**src/rtl/frs_message_queue_ctrl.sv**
```systemverilog
`default_nettype none
// +--------------------------------------------------------------------------+
// | Module  : frs_message_queue_ctrl                                         |
// | Brief   : Root Port FRS message FIFO, RW1C status bits, MSI request FSM. |
// |           `FRS_OVERWRITE_OLDEST_EN: a full queue discards its oldest     |
// |           entry instead of the incoming message.                         |
// | Revision: 1.0 - initial release                                          |
// +--------------------------------------------------------------------------+
module frs_message_queue_ctrl #(
  parameter int QUEUE_DEPTH = 8
) (
  input  logic        clk,
  input  logic        rst_n,
  input  logic        msg_valid,
  input  logic [15:0] msg_func_id,
  input  logic [3:0]  msg_reason,
  input  logic        frs_int_en,
  input  logic        sts_wr,
  input  logic [1:0]  sts_wdata,
  input  logic        deq_wr,
  input  logic        int_ack,
  output logic [31:0] queue_head,
  output logic [11:0] queue_count,
  output logic [11:0] queue_max_depth,
  output logic        frs_msg_received,
  output logic        frs_msg_overflow,
  output logic        int_req
);

  localparam int              PTR_W      = (QUEUE_DEPTH > 1) ? $clog2(QUEUE_DEPTH) : 1;
  localparam logic [PTR_W-1:0] c_PTR_LAST = PTR_W'(QUEUE_DEPTH - 1);
  localparam logic [11:0]      c_DEPTH    = 12'(QUEUE_DEPTH);

  typedef enum logic [0:0] {
    S_IDLE = 1'b0,
    S_REQ  = 1'b1
  } state_t;

  logic [19:0]      r_mem [QUEUE_DEPTH];
  logic [PTR_W-1:0] r_rd_ptr;
  logic [PTR_W-1:0] r_wr_ptr;
  logic [11:0]      r_count;
  logic             r_received;
  logic             r_overflow;
  logic             r_trig_prev;
  logic             r_int_req;
  state_t           r_state;

  logic w_full;
  logic w_empty;
  logic w_do_enq;
  logic w_do_deq;
  logic w_full_drop;
  logic w_ovw;
  logic w_wr_en;
  logic w_rd_adv;
  logic w_trig;
  logic w_trig_edge;

  // Explicit wrap so non-power-of-two depths work.
  function automatic logic [PTR_W-1:0] f_next(input logic [PTR_W-1:0] p);
    return (p == c_PTR_LAST) ? '0 : p + 1'b1;
  endfunction

  assign w_full      = (r_count == c_DEPTH);
  assign w_empty     = (r_count == 12'd0);
  assign w_do_deq    = deq_wr & ~w_empty;
  assign w_do_enq    = msg_valid & (~w_full | deq_wr);
  assign w_full_drop = msg_valid & w_full & ~deq_wr;
`ifdef FRS_OVERWRITE_OLDEST_EN
  assign w_ovw       = w_full_drop;
`else
  assign w_ovw       = 1'b0;
`endif
  assign w_wr_en     = w_do_enq | w_ovw;
  assign w_rd_adv    = w_do_deq | w_ovw;
  assign w_trig      = r_received & frs_int_en;
  assign w_trig_edge = w_trig & ~r_trig_prev;

  always_ff @(posedge clk) begin
    if (w_wr_en) begin
      r_mem[r_wr_ptr] <= {msg_reason, msg_func_id};
    end
  end

  always_ff @(posedge clk) begin
    if (!rst_n) begin
      r_rd_ptr <= '0;
      r_wr_ptr <= '0;
      r_count  <= 12'd0;
    end else begin
      if (w_wr_en) begin
        r_wr_ptr <= f_next(r_wr_ptr);
      end
      if (w_rd_adv) begin
        r_rd_ptr <= f_next(r_rd_ptr);
      end
      if (w_do_enq && !w_do_deq) begin
        r_count <= r_count + 12'd1;
      end else if (w_do_deq && !w_do_enq) begin
        r_count <= r_count - 12'd1;
      end
    end
  end

  // Hardware set takes priority over a simultaneous RW1C clear.
  always_ff @(posedge clk) begin
    if (!rst_n) begin
      r_received <= 1'b0;
      r_overflow <= 1'b0;
    end else begin
      r_received <= w_wr_en     | (r_received & ~(sts_wr & sts_wdata[0]));
      r_overflow <= w_full_drop | (r_overflow & ~(sts_wr & sts_wdata[1]));
    end
  end

  always_ff @(posedge clk) begin
    if (!rst_n) begin
      r_state     <= S_IDLE;
      r_int_req   <= 1'b0;
      r_trig_prev <= 1'b0;
    end else begin
      r_trig_prev <= w_trig;
      case (r_state)
        S_IDLE: begin
          if (w_trig_edge) begin
            r_state   <= S_REQ;
            r_int_req <= 1'b1;
          end
        end
        S_REQ: begin
          if (int_ack) begin
            r_state   <= S_IDLE;
            r_int_req <= 1'b0;
          end
        end
        default: begin
          r_state   <= S_IDLE;
          r_int_req <= 1'b0;
        end
      endcase
    end
  end

  assign queue_head       = w_empty ? 32'd0 : {12'd0, r_mem[r_rd_ptr]};
  assign queue_count      = r_count;
  assign queue_max_depth  = c_DEPTH;
  assign frs_msg_received = r_received;
  assign frs_msg_overflow = r_overflow;
  assign int_req          = r_int_req;

endmodule
`default_nettype wire

```
**config.mk**
```make
export PLATFORM = asap7
export DESIGN_NAME = frs_message_queue_ctrl
export DESIGN_NICKNAME = d
export VERILOG_FILES = /design/src/rtl/frs_message_queue_ctrl.sv
export SDC_FILE = /design/constraint.sdc
export NUM_CORES = 1
export LEC_CHECK = 0
export ABC_AREA = 1
export BUFFER_PORTS_ARGS = -buffer_cell BUFx3_ASAP7_75t_R
export CAP_MARGIN = 20
export CELL_PAD_IN_SITES_DETAIL_PLACEMENT = 1
export CELL_PAD_IN_SITES_GLOBAL_PLACEMENT = 1
export CORE_MARGIN = 0.5
export CORE_UTILIZATION = 40
export CORNER = BC
export DETAILED_ROUTE_END_ITERATION = 7
export HOLD_SLACK_MARGIN = 8.0
export PLACE_DENSITY_LB_ADDON = 0.1
export RECOVER_POWER = 25
export SLEW_MARGIN = 20
export SYNTH_ARGS = -nofsm -noshare
export SYNTH_HDL_FRONTEND = slang
export SYNTH_SLANG_ARGS = --single-unit
```
**constraint.sdc**
```tcl
# times in ps, capacitances in fF
create_clock -name clk -period 292 [get_ports clk]
set_clock_uncertainty 5 [all_clocks]
set_input_delay 58.4 -clock clk [delete_from_list [all_inputs] [get_ports clk]]
set_output_delay 58.4 -clock clk [all_outputs]
set_load 0.5 [all_outputs]
```
After elaboration in Yosys (flattened, before gate mapping):

Memories as Yosys holds them, arrays and structs flattened. A register that Yosys moved wholly into a read port is not among the register bits.
Cells that the tools add are included.

* add/sub/neg operators: 4
* equality and inequality tests: 5
* muxes and demuxes: 15
* bitwise gates (word level): 20
* reduce and logical (&&, ||, !) cells: 7

Operators with widths (number)
* 12-bit two-way mux: 2
* 20-bit two-way mux: 1
* 12-bit by 1-bit adder with 12-bit output (second input constant): 1
* 12-bit by 4-bit equality test with 1-bit output (second input constant): 1
* 12-bit logical NOT: 1
* 3-bit two-way mux: 4
* 12-bit by 1-bit subtractor with 12-bit output (second input constant): 1
* 1-bit AND: 10
* 1-bit inverter: 7
* 3-bit by 1-bit adder with 3-bit output (second input constant): 2
* 3-bit equality test (second input constant): 2
* 1-bit two-way mux: 6
* 2-bit != test (second input constant): 2
* 1-bit case mux with 2 select lines: 2
* 1-bit OR: 3
* 1-bit logical AND: 2
* 1-bit logical NOT: 2
* 2-bit AND reduction: 1
* 2-bit nonzero test: 1

* flip-flop bits (word level): 23
* memory bits (writable): 160
* memories kept: 1

Memory list
* r_mem: words 8, bits a word 20, rd ports 1, clocked after memory_dff 1, wr ports 1, line 39 `logic [19:0] r_mem [QUEUE_DEPTH];`

Depth between registers and ports, before layout:

Gate-level depths: netlist of run 1.

* word-level depth: 8
* gate-level depth with buffers: 14

Worst setup path before layout of run 1:

OpenSTA, ideal clock, no wires.

* path kind: register to register
* from: register r_count[8], in the netlist queue_count[8]
* to: register r_count[4], in the netlist queue_count[4]
* setup time: 15.1 ps
* arrival time: 264.6 ps
* required time: 271.9 ps
* path slack: 7.3 ps
* cell stages (with the launch flop): 12
* period minus slack after synthesis: 284.7 ps
* path through: DFFHQNx1 > NAND2x2 > NOR2x1 > NAND2x1 > OAI21x1 > NAND2x2 > BUFx6f > FAx1 > NOR2x1 > AO21x1 > XOR2x2 > OA21x2

* cells in the longest elaborated chain, start to end: 7
* elaborated cells between the ends (all ways): 13
* classes of those cells: eq/ne (1); mux (1); bitwise (5); reduce/logical (6)

RTL lines
* start: declaration: line 42 `logic [11:0] r_count;`
* start signal: assignment: line 99 `r_count <= r_count + 12'd1;`
* start signal: assignment: line 101 `r_count <= r_count - 12'd1;`
* 12-bit by 4-bit equality test with 1-bit output: line 65 `assign w_full = (r_count == c_DEPTH);`
* 1-bit inverter: line 68 `assign w_do_enq = msg_valid & (~w_full | deq_wr);`
* 1-bit OR: line 68
* 1-bit AND: line 68
* 1-bit logical NOT: line 100 `end else if (w_do_deq && !w_do_enq) begin`
* 1-bit logical AND: line 100
* 2-bit nonzero test (no line)

Several ways; a longest one is shown, not always the timed one.
A chain may end at the register's enable or synchronous reset.

==> parameters.txt, run 1 <==
Parameter                              Value

Run status
  Status    complete, but fails checks
  Failing checks    negative setup slack

Power
  Pwr dens    approximately 27000 nW/um^2
  Final Power    around 4.2 mW
  Largest vdd supply drop    ~0.007 V
  Leakage    between 90 and 100 nW

Detailed routing
  Number of DRC markers in iteration 0    ~180
  Detailed-route DRC error count    0
  Detailed Route WL    ~3200 microns
  Iteration count of the initial detailed-routing pass    3
  Post-DRT Antenna Nets    0
  Via count of the routed design    just over 9000
  Drt via density    roughly 7
  Routed length per instance    roughly 2.4 microns

Critical path
  Cells traversed along the worst timing path    BUFx6f > BUFx16f > AO21x1 > AO21x1 > AO32x1 > AOI21x1 > BUFx3
  Crit-path max cell delay    approximately 54 ps
  CP top delay family    compound AO/OA/AOI/OAI gates
  Startpoint of the worst-slack reg-to-reg timing path    queue_count[8]
  Category of the worst setup path capture point    primary output
  Internal reg-to-reg setup slack    12 ps
  Crit-path max FO    5
  Arrival time of the worst setup path    approximately 240 ps
  Total buffers and inverters traversed by the critical path    3
  Cell at the slowest stage of the critical path    DFFHQNx2_ASAP7_75t_R
  Worst r2r path cells    13
  Worst R2R End    queue_count[9]
  Crit path top cell by count    AO21x1_ASAP7_75t_R
  Required @ worst endpoint    ~230 ps
  Worst Path Class, Setup    flop to primary output
  Kind of start point of the critical path    flop

STA
  Measured slew at the worst slew-check pin    between 90 and 100 ps
  Headroom to the max-slew limit    70.2%
  Fraction of the cycle the final worst path needs    104%
  Count of endpoints failing hold in the final timing report    0
  Upper clock frequency limit    approximately 3300 MHz
  RSZ-0062 raised after global routing    true
  Max-slew violation total from the final report    0
  Final-report setup violation count    20
  Fin crit period    303 ps
  Post-route worst setup slack    -11.4 ps

Die
  Die Span Y    between 15 and 20 microns
  Die footprint    ~370 sq um
  Std-Cell Core Area    328 sq um
  Horizontal extent of the die    about 19 microns
  I/O Pins    88
  Initial Util    approximately two fifths
  Number of cell rows    67

Synth
  Fraction of synthesized cell area in xor and xnor cells    about 2.1%
  Warnings from Yosys    1
  Number of synthesized register bits    186
  Average footprint of a synthesized cell    roughly 0.13 sq um
  Largest family of logic cells by synthesized area    compound AO/OA/AOI/OAI gates
  Share of synthesized area occupied by flip-flops and latches    41.0%
  Cell count after synthesis    between 1000 and 1500
  Adder and majority cell fraction of the synthesized area    less than 1%
  Unique cell type count in the Yosys netlist    26
  Cell area after synthesis    132 sq um
  Fraction of the mapped netlist area in simple logic gates    17.9%
  Post-synthesis compound-gate area fraction    32.1%

GRT
  Aggregate global-route resource usage    10.3%
  Maximum number of pins on one net before global-route repair    41
  Wire length of the first global-routing pass    4690 microns
  Congestion Overflow GR    0
  Via count of the first global-routing pass    between 8000 and 9000

Placement
  Port Buf Inserts    between 60 and 70
  Worst slack, placed    ~3.6 ps
  Final GP Congestion    between 0.5 and 0.6
  Post-DP HPWL    1820 microns
  Post-place instance area    140 sq um

Clock tree
  Clock Sinks    approximately 190
  CTS Root Cell    BUFx4_ASAP7_75t_R
  Clock slew seen by the registers of the worst setup and hold paths    between 15 and 20 ps
  H-tree levels    4
  Number of buffers added by the clock tree synthesis step    17
  Source-to-sink clock delay at the later pin of the worst-skew pair    ~65 ps
  Largest buffer count on any clock path    2
  TritonCTS clock tree    built

Final layout
  Area Growth Syn to Fin    16.3%
  Share of cells above drive strength 1    28.0%
  Leading cell type in the layout, fill and taps excluded    AO21x1_ASAP7_75t_R
  N_diodes    0
  Layout filler cell count    roughly 2100
  Highest-count cells in the layout ignoring fill and taps    AO21x1_ASAP7_75t_R (231), DFFHQNx1_ASAP7_75t_R (182), NOR2x1_ASAP7_75t_R (123)
  Post-route design area    approximately 150 sq um
  Final #Nets    1177

Hold path
  Worst hold stages    2
  Kind of path behind the tightest hold check    input port to flop
  Startpoint of the lowest-slack hold path    rst_n
  Hold endpoint    frs_msg_overflow

Job
  Max-cap violation count    0
==> cells in the mapped netlist, drive strengths merged <==
cell,number,area share (%)
TIEHI,1,0.033
OAI22,1,0.11
NOR2,123,8.1
FA,1,0.15
AND2,5,0.33
OA21,100,7.7
AND3,8,0.53
OAI21,17,1.5
AO21,231,15
AOI21,62,5.5
NAND2,118,7.9
TIELO,1,0.033
AOI211,1,0.13
OA211,2,0.18
INV,43,1.5
OR2,1,0.066
XOR2,17,2.1
NOR3,2,0.24
BUF,94,5.2
DFFHQN,186,41
NAND3,6,0.73
AO32,20,1.8
==> stage by stage <==
stage	setup TNS [ps]	hold slack, ps	utilization (%)	std cells
floorplan	0	38.3	-	1062
global placement	0	39.2	42.6	1203
detailed placement	0	39.2	42.6	1203
CTS	-172	9.73	46.3	1283
global route	-362	8.19	46.9	1294
finish	-160	11.8	46.9	1294
==> kinds of logic after synthesis <==
logic type                 count (synthesis)
xor gates and xnor gates                  17
AOI/OAI and AO/OA                        434
adders and majority gates                  1
other                                      2
DFF                                      186
and+or+nand+nor                          263
buffers and inverters                    137
==> routing by layer <==
layer / track usage (%) / wire length, microns / vias to the layer above
M2: 24.1 / 1360 / 5288
M4: 2.16 / 158 / 71
M5: 1.93 / 47 / 0
M6: 0 / 0 / 0
M1: - / - / 3669
M3: 21.5 / 1590 / 307
M7: 0 / 0 / -
==> repair_timing <==
item | 4_1_cts | 5_1_grt
gates resized for setup | 40 | 19
pin swaps | 2 | 15
cloned | 4 | 9
hold buffers | 27 | 0
endpoints found under the hold margin | 161 | 0
setup buffers | 17 | 2
setup endpoints to repair | 20 | 20
==> layout make-up <==
class,instances,area [sq um],share of cell area (%)
tie,24,1.05,0.681
clock buffer,21,4.71,3.06
sequential,186,54.3,35.2
tap,134,3.91,2.54
clock inverter,11,1.95,1.27
timing repair buffer,160,16.8,10.9
inverter,43,1.98,1.29
multi-input combinational,715,69.4,45.0
==> power by group <==
group / switching (mW) / internal (mW)
Combinational: 0.799 / 0.909
Sequential: 0.175 / 1.37
Clock: 0.412 / 0.490
Total: 1.39 / 2.77
==> flip-flops by register name (all words and copies together), names as in the netlist, named ones only <==
signal	cells
r_wr_ptr	3
r_trig_prev	1
frs_msg_received	1
queue_count	12
int_req	1
r_rd_ptr	3
r_mem	160
r_state	1
frs_msg_overflow	1
==> worst max path at each step <==
stage	startpoint	slack [ps]	cells after the start	endpoint
after floorplan	queue_count[8]	7	11	queue_count[4]
after global placement	deq_wr	5	15	queue_count[11]
after detailed placement	deq_wr	4	15	queue_count[11]
after CTS	flop	-13	6	queue_head[10]
after global routing	flop	-23	7	queue_head[10]
final	flop	-11	7	queue_head[9]
(Power assumes the default switching activity.)
==> inputs of run 2 (changes only) <==
- CELL_PAD_IN_SITES_GLOBAL_PLACEMENT: 1 -> 2
- CORE_UTILIZATION: 40 -> 36
==> parameters.txt, run 2 (synthesis results as in run 1) <==
Parameter                              Value

Run status
  Status    complete, but fails checks
  Failing checks    negative setup slack

Detailed routing
  Detailed Route WL    3190 microns (+1.0%)
  Iteration count of the initial detailed-routing pass    2 (-1)
  Routed length per instance    2.47 microns (+1.4%)
  Post-DRT Antenna Nets    0 (unchanged)
  Detailed-route DRC error count    0 (unchanged)
  Drt via density    7.17 (-0.57%)
  Via count of the routed design    9253 (-0.88%)
  Number of DRC markers in iteration 0    143 (-20%)

Die
  Horizontal extent of the die    20.2 microns (+5.1%)
  I/O Pins    88 (unchanged)
  Std-Cell Core Area    361 sq um (+10%)
  Number of cell rows    70 (+4.5%)
  Initial Util    36.7% (-3.7 points)
  Die footprint    407 sq um (+11%)
  Die Span Y    20.2 microns (+5.1%)

STA
  Max-slew violation total from the final report    0 (unchanged)
  Fraction of the cycle the final worst path needs    104% (-0.26 points)
  RSZ-0062 raised after global routing    true
  Count of endpoints failing hold in the final timing report    0 (unchanged)
  Final-report setup violation count    20 (unchanged)
  Fin crit period    303 ps (-0.770 ps)
  Post-route worst setup slack    -10.6 ps (+0.771 ps)
  Setup TNS    -142 ps (+18.0 ps)
  Headroom to the max-slew limit    70.1% (-0.097 points)
  Measured slew at the worst slew-check pin    95.8 ps (+0.310 ps)
  Upper clock frequency limit    3300 MHz (+0.25%)

Clock tree
  Source-to-sink clock delay at the later pin of the worst-skew pair    64 ps (about the same)
  Clock slew seen by the registers of the worst setup and hold paths    15 ps (about the same)
  Largest buffer count on any clock path    2 (unchanged)
  CTS Root Cell    BUFx4_ASAP7_75t_R
  TritonCTS clock tree    built
  Clock Sinks    186 (unchanged)
  Number of buffers added by the clock tree synthesis step    17 (unchanged)
  H-tree levels    4 (unchanged)

Power
  Pwr dens    26600 nW/um^2 (-1.3%)
  Largest vdd supply drop    0.00587 V (-14%)
  Leakage    92.1 nW (-3.7%)

Final layout
  Non-Filler Instances    1290 (-0.31%)
  Max FFs per register    160 (unchanged)
  Share of cells above drive strength 1    27.4% (-0.63 points)
  Utilization after layout    41.7% (-5.2 points)
  Highest-count cells in the layout ignoring fill and taps    AO21x1_ASAP7_75t_R (231), DFFHQNx1_ASAP7_75t_R (183), NOR2x1_ASAP7_75t_R (122)
  Area Growth Syn to Fin    13.7%
  Biggest register    r_mem
  Leading cell type in the layout, fill and taps excluded    AO21x1_ASAP7_75t_R
  Final #Nets    1167 (-0.85%)
  N_diodes    0 (unchanged)

GRT
  Congestion Overflow GR    0 (unchanged)
  Maximum number of pins on one net before global-route repair    41 (unchanged)
  Wire length of the first global-routing pass    4870 microns (+3.9%)
  Via count of the first global-routing pass    8881 (-0.29%)
  Aggregate global-route resource usage    9.65% (-0.61 points)

Critical path
  Kind of start point of the critical path    flop
  Worst Path Class, Setup    flop to primary output
  Category of the worst setup path capture point    primary output
  Arrival time of the worst setup path    239 ps (about the same)
  Required @ worst endpoint    229 ps (about the same)
  Crit-path max FO    21 (+16)

Placement
  Post-DP HPWL    1840 microns (+1.3%)
  Final GP Congestion    0.526 (-0.53%)
  Port Buf Inserts    63 (unchanged)
  Dpl cells    1205 (+0.17%)

Hold path
  Kind of path behind the tightest hold check    input port to flop

Job
  Max-cap violation count    0 (unchanged)
[run 2: cell count changes in the layout (fill, tap and decap cells not counted), moves of 2 or more]
cell                      change
INVx6_ASAP7_75t_R             -3
BUFx2_ASAP7_75t_R            +22
BUFx5_ASAP7_75t_R             -2
CKINVDCx5p33_ASAP7_75t_R      -3
BUFx4f_ASAP7_75t_R            +4
BUFx6f_ASAP7_75t_R            +2
BUFx24_ASAP7_75t_R            -2
BUFx3_ASAP7_75t_R            -27
BUFx12f_ASAP7_75t_R           -3
INVx5_ASAP7_75t_R             +3
[run 2: path summary, 6_finish.rpt]
path	from	to	slack, ps	depth (start not counted)
max	queue_count[8]	queue_head[11]	-11	7
min	rst_n	queue_count[3]	14	2
max reg2reg	queue_count[9]	queue_count[11]	9	12
min reg2reg	r_trig_prev	r_state	37	2
[run 2: stage by stage]
| stage | worst slack, ps | total power [mW] | hold WS (ps) | instance area, sq um |
|---|---|---|---|---|
| floorplan | 7.32 | 2.84 | 38.3 | 133 |
| global placement | 0.355 | 3.14 | 39.1 | 140 |
| detailed placement | -2.18 | 3.14 | 39.2 | 140 |
| CTS | -11.7 | 4.03 | 8.70 | 150 |
| global route | -21.5 | 4.15 | 10.7 | 151 |
| finish | -10.6 | 4.01 | 13.6 | 151 |
[run 2: what timing repair did]
item | in CTS | in global routing
pin swaps | 14 | 4
resized for setup | 40 | 5
setup endpoints to repair | 20 | 21
endpoints found under the hold margin | 149 | 3
setup buffers | 13 | 4
cloned | 9 | 1
hold buffers | 24 | 2
[run 2: cell type report]
class,count,area (sq um)
fillers,2212,211
clock inverters,9,0.773
inverters,43,1.98
tie cells,24,1.05
repair buffers,150,14.9
multi-input cells,715,69.4
well taps,140,4.08
clock buffers,23,4.17
flip-flops and latches,186,54.3
[run 2: power breakdown]
part	internal, mW	total [mW]	switching, mW
clock network	0.409	0.785	0.376
logic	0.881	1.68	0.795
registers	1.37	1.54	0.176
[run 2: layer usage]
layer,vias up,wire [microns],global-route usage (%)
M1,3648,-,-
M2,5234,1450,23.7
M3,301,1530,19.2
M4,70,141,1.97
M5,0,64,2.05
M6,0,0,0
M7,-,0,0
[run 2: worst max-delay path: stages, from the launching register on]
cell,delay [ps]
DFFHQNx2_ASAP7_75t_R,47
NAND2x1_ASAP7_75t_R,18
NOR2x2_ASAP7_75t_R,12
AND2x4_ASAP7_75t_R,17
BUFx12f_ASAP7_75t_R,15
AO32x1_ASAP7_75t_R,29
AOI21x1_ASAP7_75t_R,15
BUFx3_ASAP7_75t_R,15
==> inputs of run 3 (changes only) <==
- HOLD_SLACK_MARGIN: 8.0 -> 15.0
- SETUP_SLACK_MARGIN: unset -> 50.0
==> parameters.txt, run 3 (synthesis results as in run 1) <==
Parameter                              Value

Die
  Horizontal extent of the die    20.2 microns (unchanged)
  Number of cell rows    70 (unchanged)
  I/O Pins    88 (unchanged)
  Die footprint    407 sq um (unchanged)
  Initial Util    36.7% (unchanged)
  Std-Cell Core Area    361 sq um (unchanged)
  Die Span Y    20.2 microns (unchanged)

Critical path
  Cell at the slowest stage of the critical path    DFFHQNx2_ASAP7_75t_R
  Crit-path max FO    11 (-48%)
  Total buffers and inverters traversed by the critical path    4 (+2)
  Required @ worst endpoint    229 ps (about the same)
  WP depth    7 (unchanged)
  CP top delay family    buffers and inverters
  Worst R2R End    queue_count[6]
  Internal reg-to-reg setup slack    11 ps (+2 ps)
  Cells traversed along the worst timing path    INVx4 > BUFx6f > BUFx4 > AO21x1 > AO32x1 > AOI21x1 > BUFx3
  Arrival time of the worst setup path    239 ps (about the same)
  Category of the worst setup path capture point    primary output
  Worst setup path endpoint    queue_head[5]
  Kind of start point of the critical path    flop
  Startpoint of the worst-slack reg-to-reg timing path    queue_count[8]
  Worst Path Class, Setup    flop to primary output
  Crit-path max cell delay    48 ps (about the same)
  Worst r2r path cells    14 (+2)

GRT
  Maximum number of pins on one net before global-route repair    41 (unchanged)
  Wire length of the first global-routing pass    5090 microns (+4.5%)
  Aggregate global-route resource usage    10.1% (+0.45 points)
  Congestion Overflow GR    0 (unchanged)
  Via count of the first global-routing pass    9161 (+3.2%)

Detailed routing
  Detailed-route DRC error count    0 (unchanged)
  Drt via density    7.51 (+4.7%)
  Via count of the routed design    10300 (+11%)
  Routed wl M4    213 microns (+51%)
  Post-DRT Antenna Nets    0 (unchanged)
  Routed length per instance    2.76 microns (+12%)
  Detailed Route WL    3770 microns (+18%)
  M3 wirelength from detailed routing    1830 microns (+20%)
  Max Used Layer    M5
  WL M2    1660 microns (+15%)
  Iteration count of the initial detailed-routing pass    3 (+1)
  Number of DRC markers in iteration 0    163 (+14%)

STA
  Setup TNS    -137 ps (+4.70 ps)
  Headroom to the max-slew limit    70.0% (about the same)
  RSZ-0062 raised after global routing    true
  Post-route worst setup slack    -10.8 ps (-0.222 ps)
  Fin crit period    303 ps (+0.222 ps)
  Upper clock frequency limit    3300 MHz (about the same)
  Final worst hold slack    18.5 ps (+4.87 ps)
  Max-slew violation total from the final report    0 (unchanged)
  Final-report setup violation count    20 (unchanged)
  Fraction of the cycle the final worst path needs    104% (about the same)
  Count of endpoints failing hold in the final timing report    0 (unchanged)
  Measured slew at the worst slew-check pin    95.9 ps (+0.127 ps)

Clock tree
  Clock slew seen by the registers of the worst setup and hold paths    17 ps (+2 ps)
  TritonCTS clock tree    built
  H-tree levels    4 (unchanged)
  Largest buffer count on any clock path    2 (unchanged)
  Number of buffers added by the clock tree synthesis step    17 (unchanged)
  CTS Root Cell    BUFx4_ASAP7_75t_R
  Source-to-sink clock delay at the later pin of the worst-skew pair    65 ps (about the same)
  Clock Sinks    186 (unchanged)

Power
  Leakage    115 nW (+25%)
  Final Power    4.40 mW (+9.9%)
  Pwr dens    26200 nW/um^2 (-1.3%)
  Largest vdd supply drop    0.00681 V (+16%)

Placement
  Port Buf Inserts    63 (unchanged)
  Final GP Congestion    0.520 (-1.1%)
  Post-DP HPWL    1910 microns (+3.3%)
  Post-place instance area    141 sq um (+0.48%)
  Worst slack, placed    10.0 ps (+12.2 ps)

Final layout
  Biggest register    r_mem
  Reg area    54.3 sq um (about the same)
  Share of cells above drive strength 1    38.3% (+11 points)
  Area Growth Syn to Fin    26.6%
  Leading cell type in the layout, fill and taps excluded    AO21x1_ASAP7_75t_R
  Area taken by multi-input logic gates    73.9 sq um (+6.5%)
  Layout filler cell count    2320 (+4.9%)
  Highest-count cells in the layout ignoring fill and taps    AO21x1_ASAP7_75t_R (230), DFFHQNx1_ASAP7_75t_R (180), NAND2x1_ASAP7_75t_R (109)
  Max FFs per register    160 (unchanged)
  Final #Nets    1246 (+6.8%)
  N_diodes    0 (unchanged)
  Post-route design area    168 sq um (+11%)

Run status
  Failing checks    negative setup slack
  Status    complete, but fails checks

Hold path
  Kind of path behind the tightest hold check    input port to flop

Job
  Max-cap violation count    0 (unchanged)
## run 3: changes by cell type in the layout (fill, tap and decap cells not counted), moves of 10 or more
cell	before	now
BUFx3_ASAP7_75t_R	73	102
NOR2x1_ASAP7_75t_R	122	62
BUFx12f_ASAP7_75t_R	7	22
BUFx2_ASAP7_75t_R	49	59
NOR2x2_ASAP7_75t_R	1	61
BUFx6f_ASAP7_75t_R	16	37
## run 3: metrics by stage
| stage | util, % | cells |
|---|---|---|
| 3_5_place_dp | 38.9 | 1210 |
| 6_report | 46.4 | 1369 |
| 2_1_floorplan | - | 1062 |
| 5_1_grt | 46.4 | 1369 |
| 4_1_cts | 43.8 | 1331 |
| 3_3_place_gp | 38.9 | 1210 |
## run 3: per-layer routing
metal / global-route usage (%) / up-vias
M1: - / 3809
M7: 0 / -
M2: 24.5 / 5977
M4: 2.24 / 83
M5: 2.26 / 0
M3: 20.2 / 415
M6: 0 / 0
## run 3: final cells by class
cell class / count / area share, %
clock inverter: 3 / 0.191
tap: 140 / 2.43
inverter: 43 / 1.27
multi-input combinational: 716 / 44.1
sequential: 186 / 32.4
tie: 24 / 0.626
timing repair buffer: 228 / 15.4
clock buffer: 29 / 3.64
## run 3: worst min-delay path by stage
stage | slack (ps) | cells past startpoint | end | startpoint
6_report | 18 | 3 | r_mem[4][12] | msg_func_id[12]
5_1_grt | 16 | 3 | r_mem[4][14] | msg_func_id[14]
4_1_cts | 15 | 4 | r_state | int_ack
3_5_place_dp | 39 | 2 | r_mem[3][5] | r_mem[3][5]
3_3_place_gp | 39 | 2 | r_mem[3][16] | r_mem[3][16]
2_1_floorplan | 38 | 2 | r_mem[3][0] | r_mem[3][0]
## run 3: report_power, final
group          total, mW  internal (mW)  switching (mW)
Combinational       1.85           1.01           0.841
Clock              0.979          0.593           0.386
Sequential          1.57           1.37           0.204
Total               4.40           2.97            1.43
## run 3: repair_timing
item / in CTS / in global routing
gates cloned: 13 / 21
setup endpoints to repair: 48 / 177
hold buffers: 31 / 1
endpoints found under the hold margin: 168 / 1
gates resized for setup: 98 / 143
setup buffers: 45 / 16
pin swaps: 17 / 18
## run 3: worst register-to-register path, stage delays in order, from the launching register on
cell and delay [ps]:
DFFHQNx2_ASAP7_75t_R 49, NAND2x2_ASAP7_75t_R 13, NOR2x1_ASAP7_75t_R 11, BUFx2_ASAP7_75t_R 16, NAND2x1_ASAP7_75t_R 14, OAI21x1_ASAP7_75t_R 17
BUFx2_ASAP7_75t_R 27, NAND3x1_ASAP7_75t_R 20, NAND2x1_ASAP7_75t_R 13, BUFx3_ASAP7_75t_R 17, INVx2_ASAP7_75t_R 7, NAND2x1_ASAP7_75t_R 10
OAI21x1_ASAP7_75t_R 15, XOR2x2_ASAP7_75t_R 26, OA21x2_ASAP7_75t_R 15
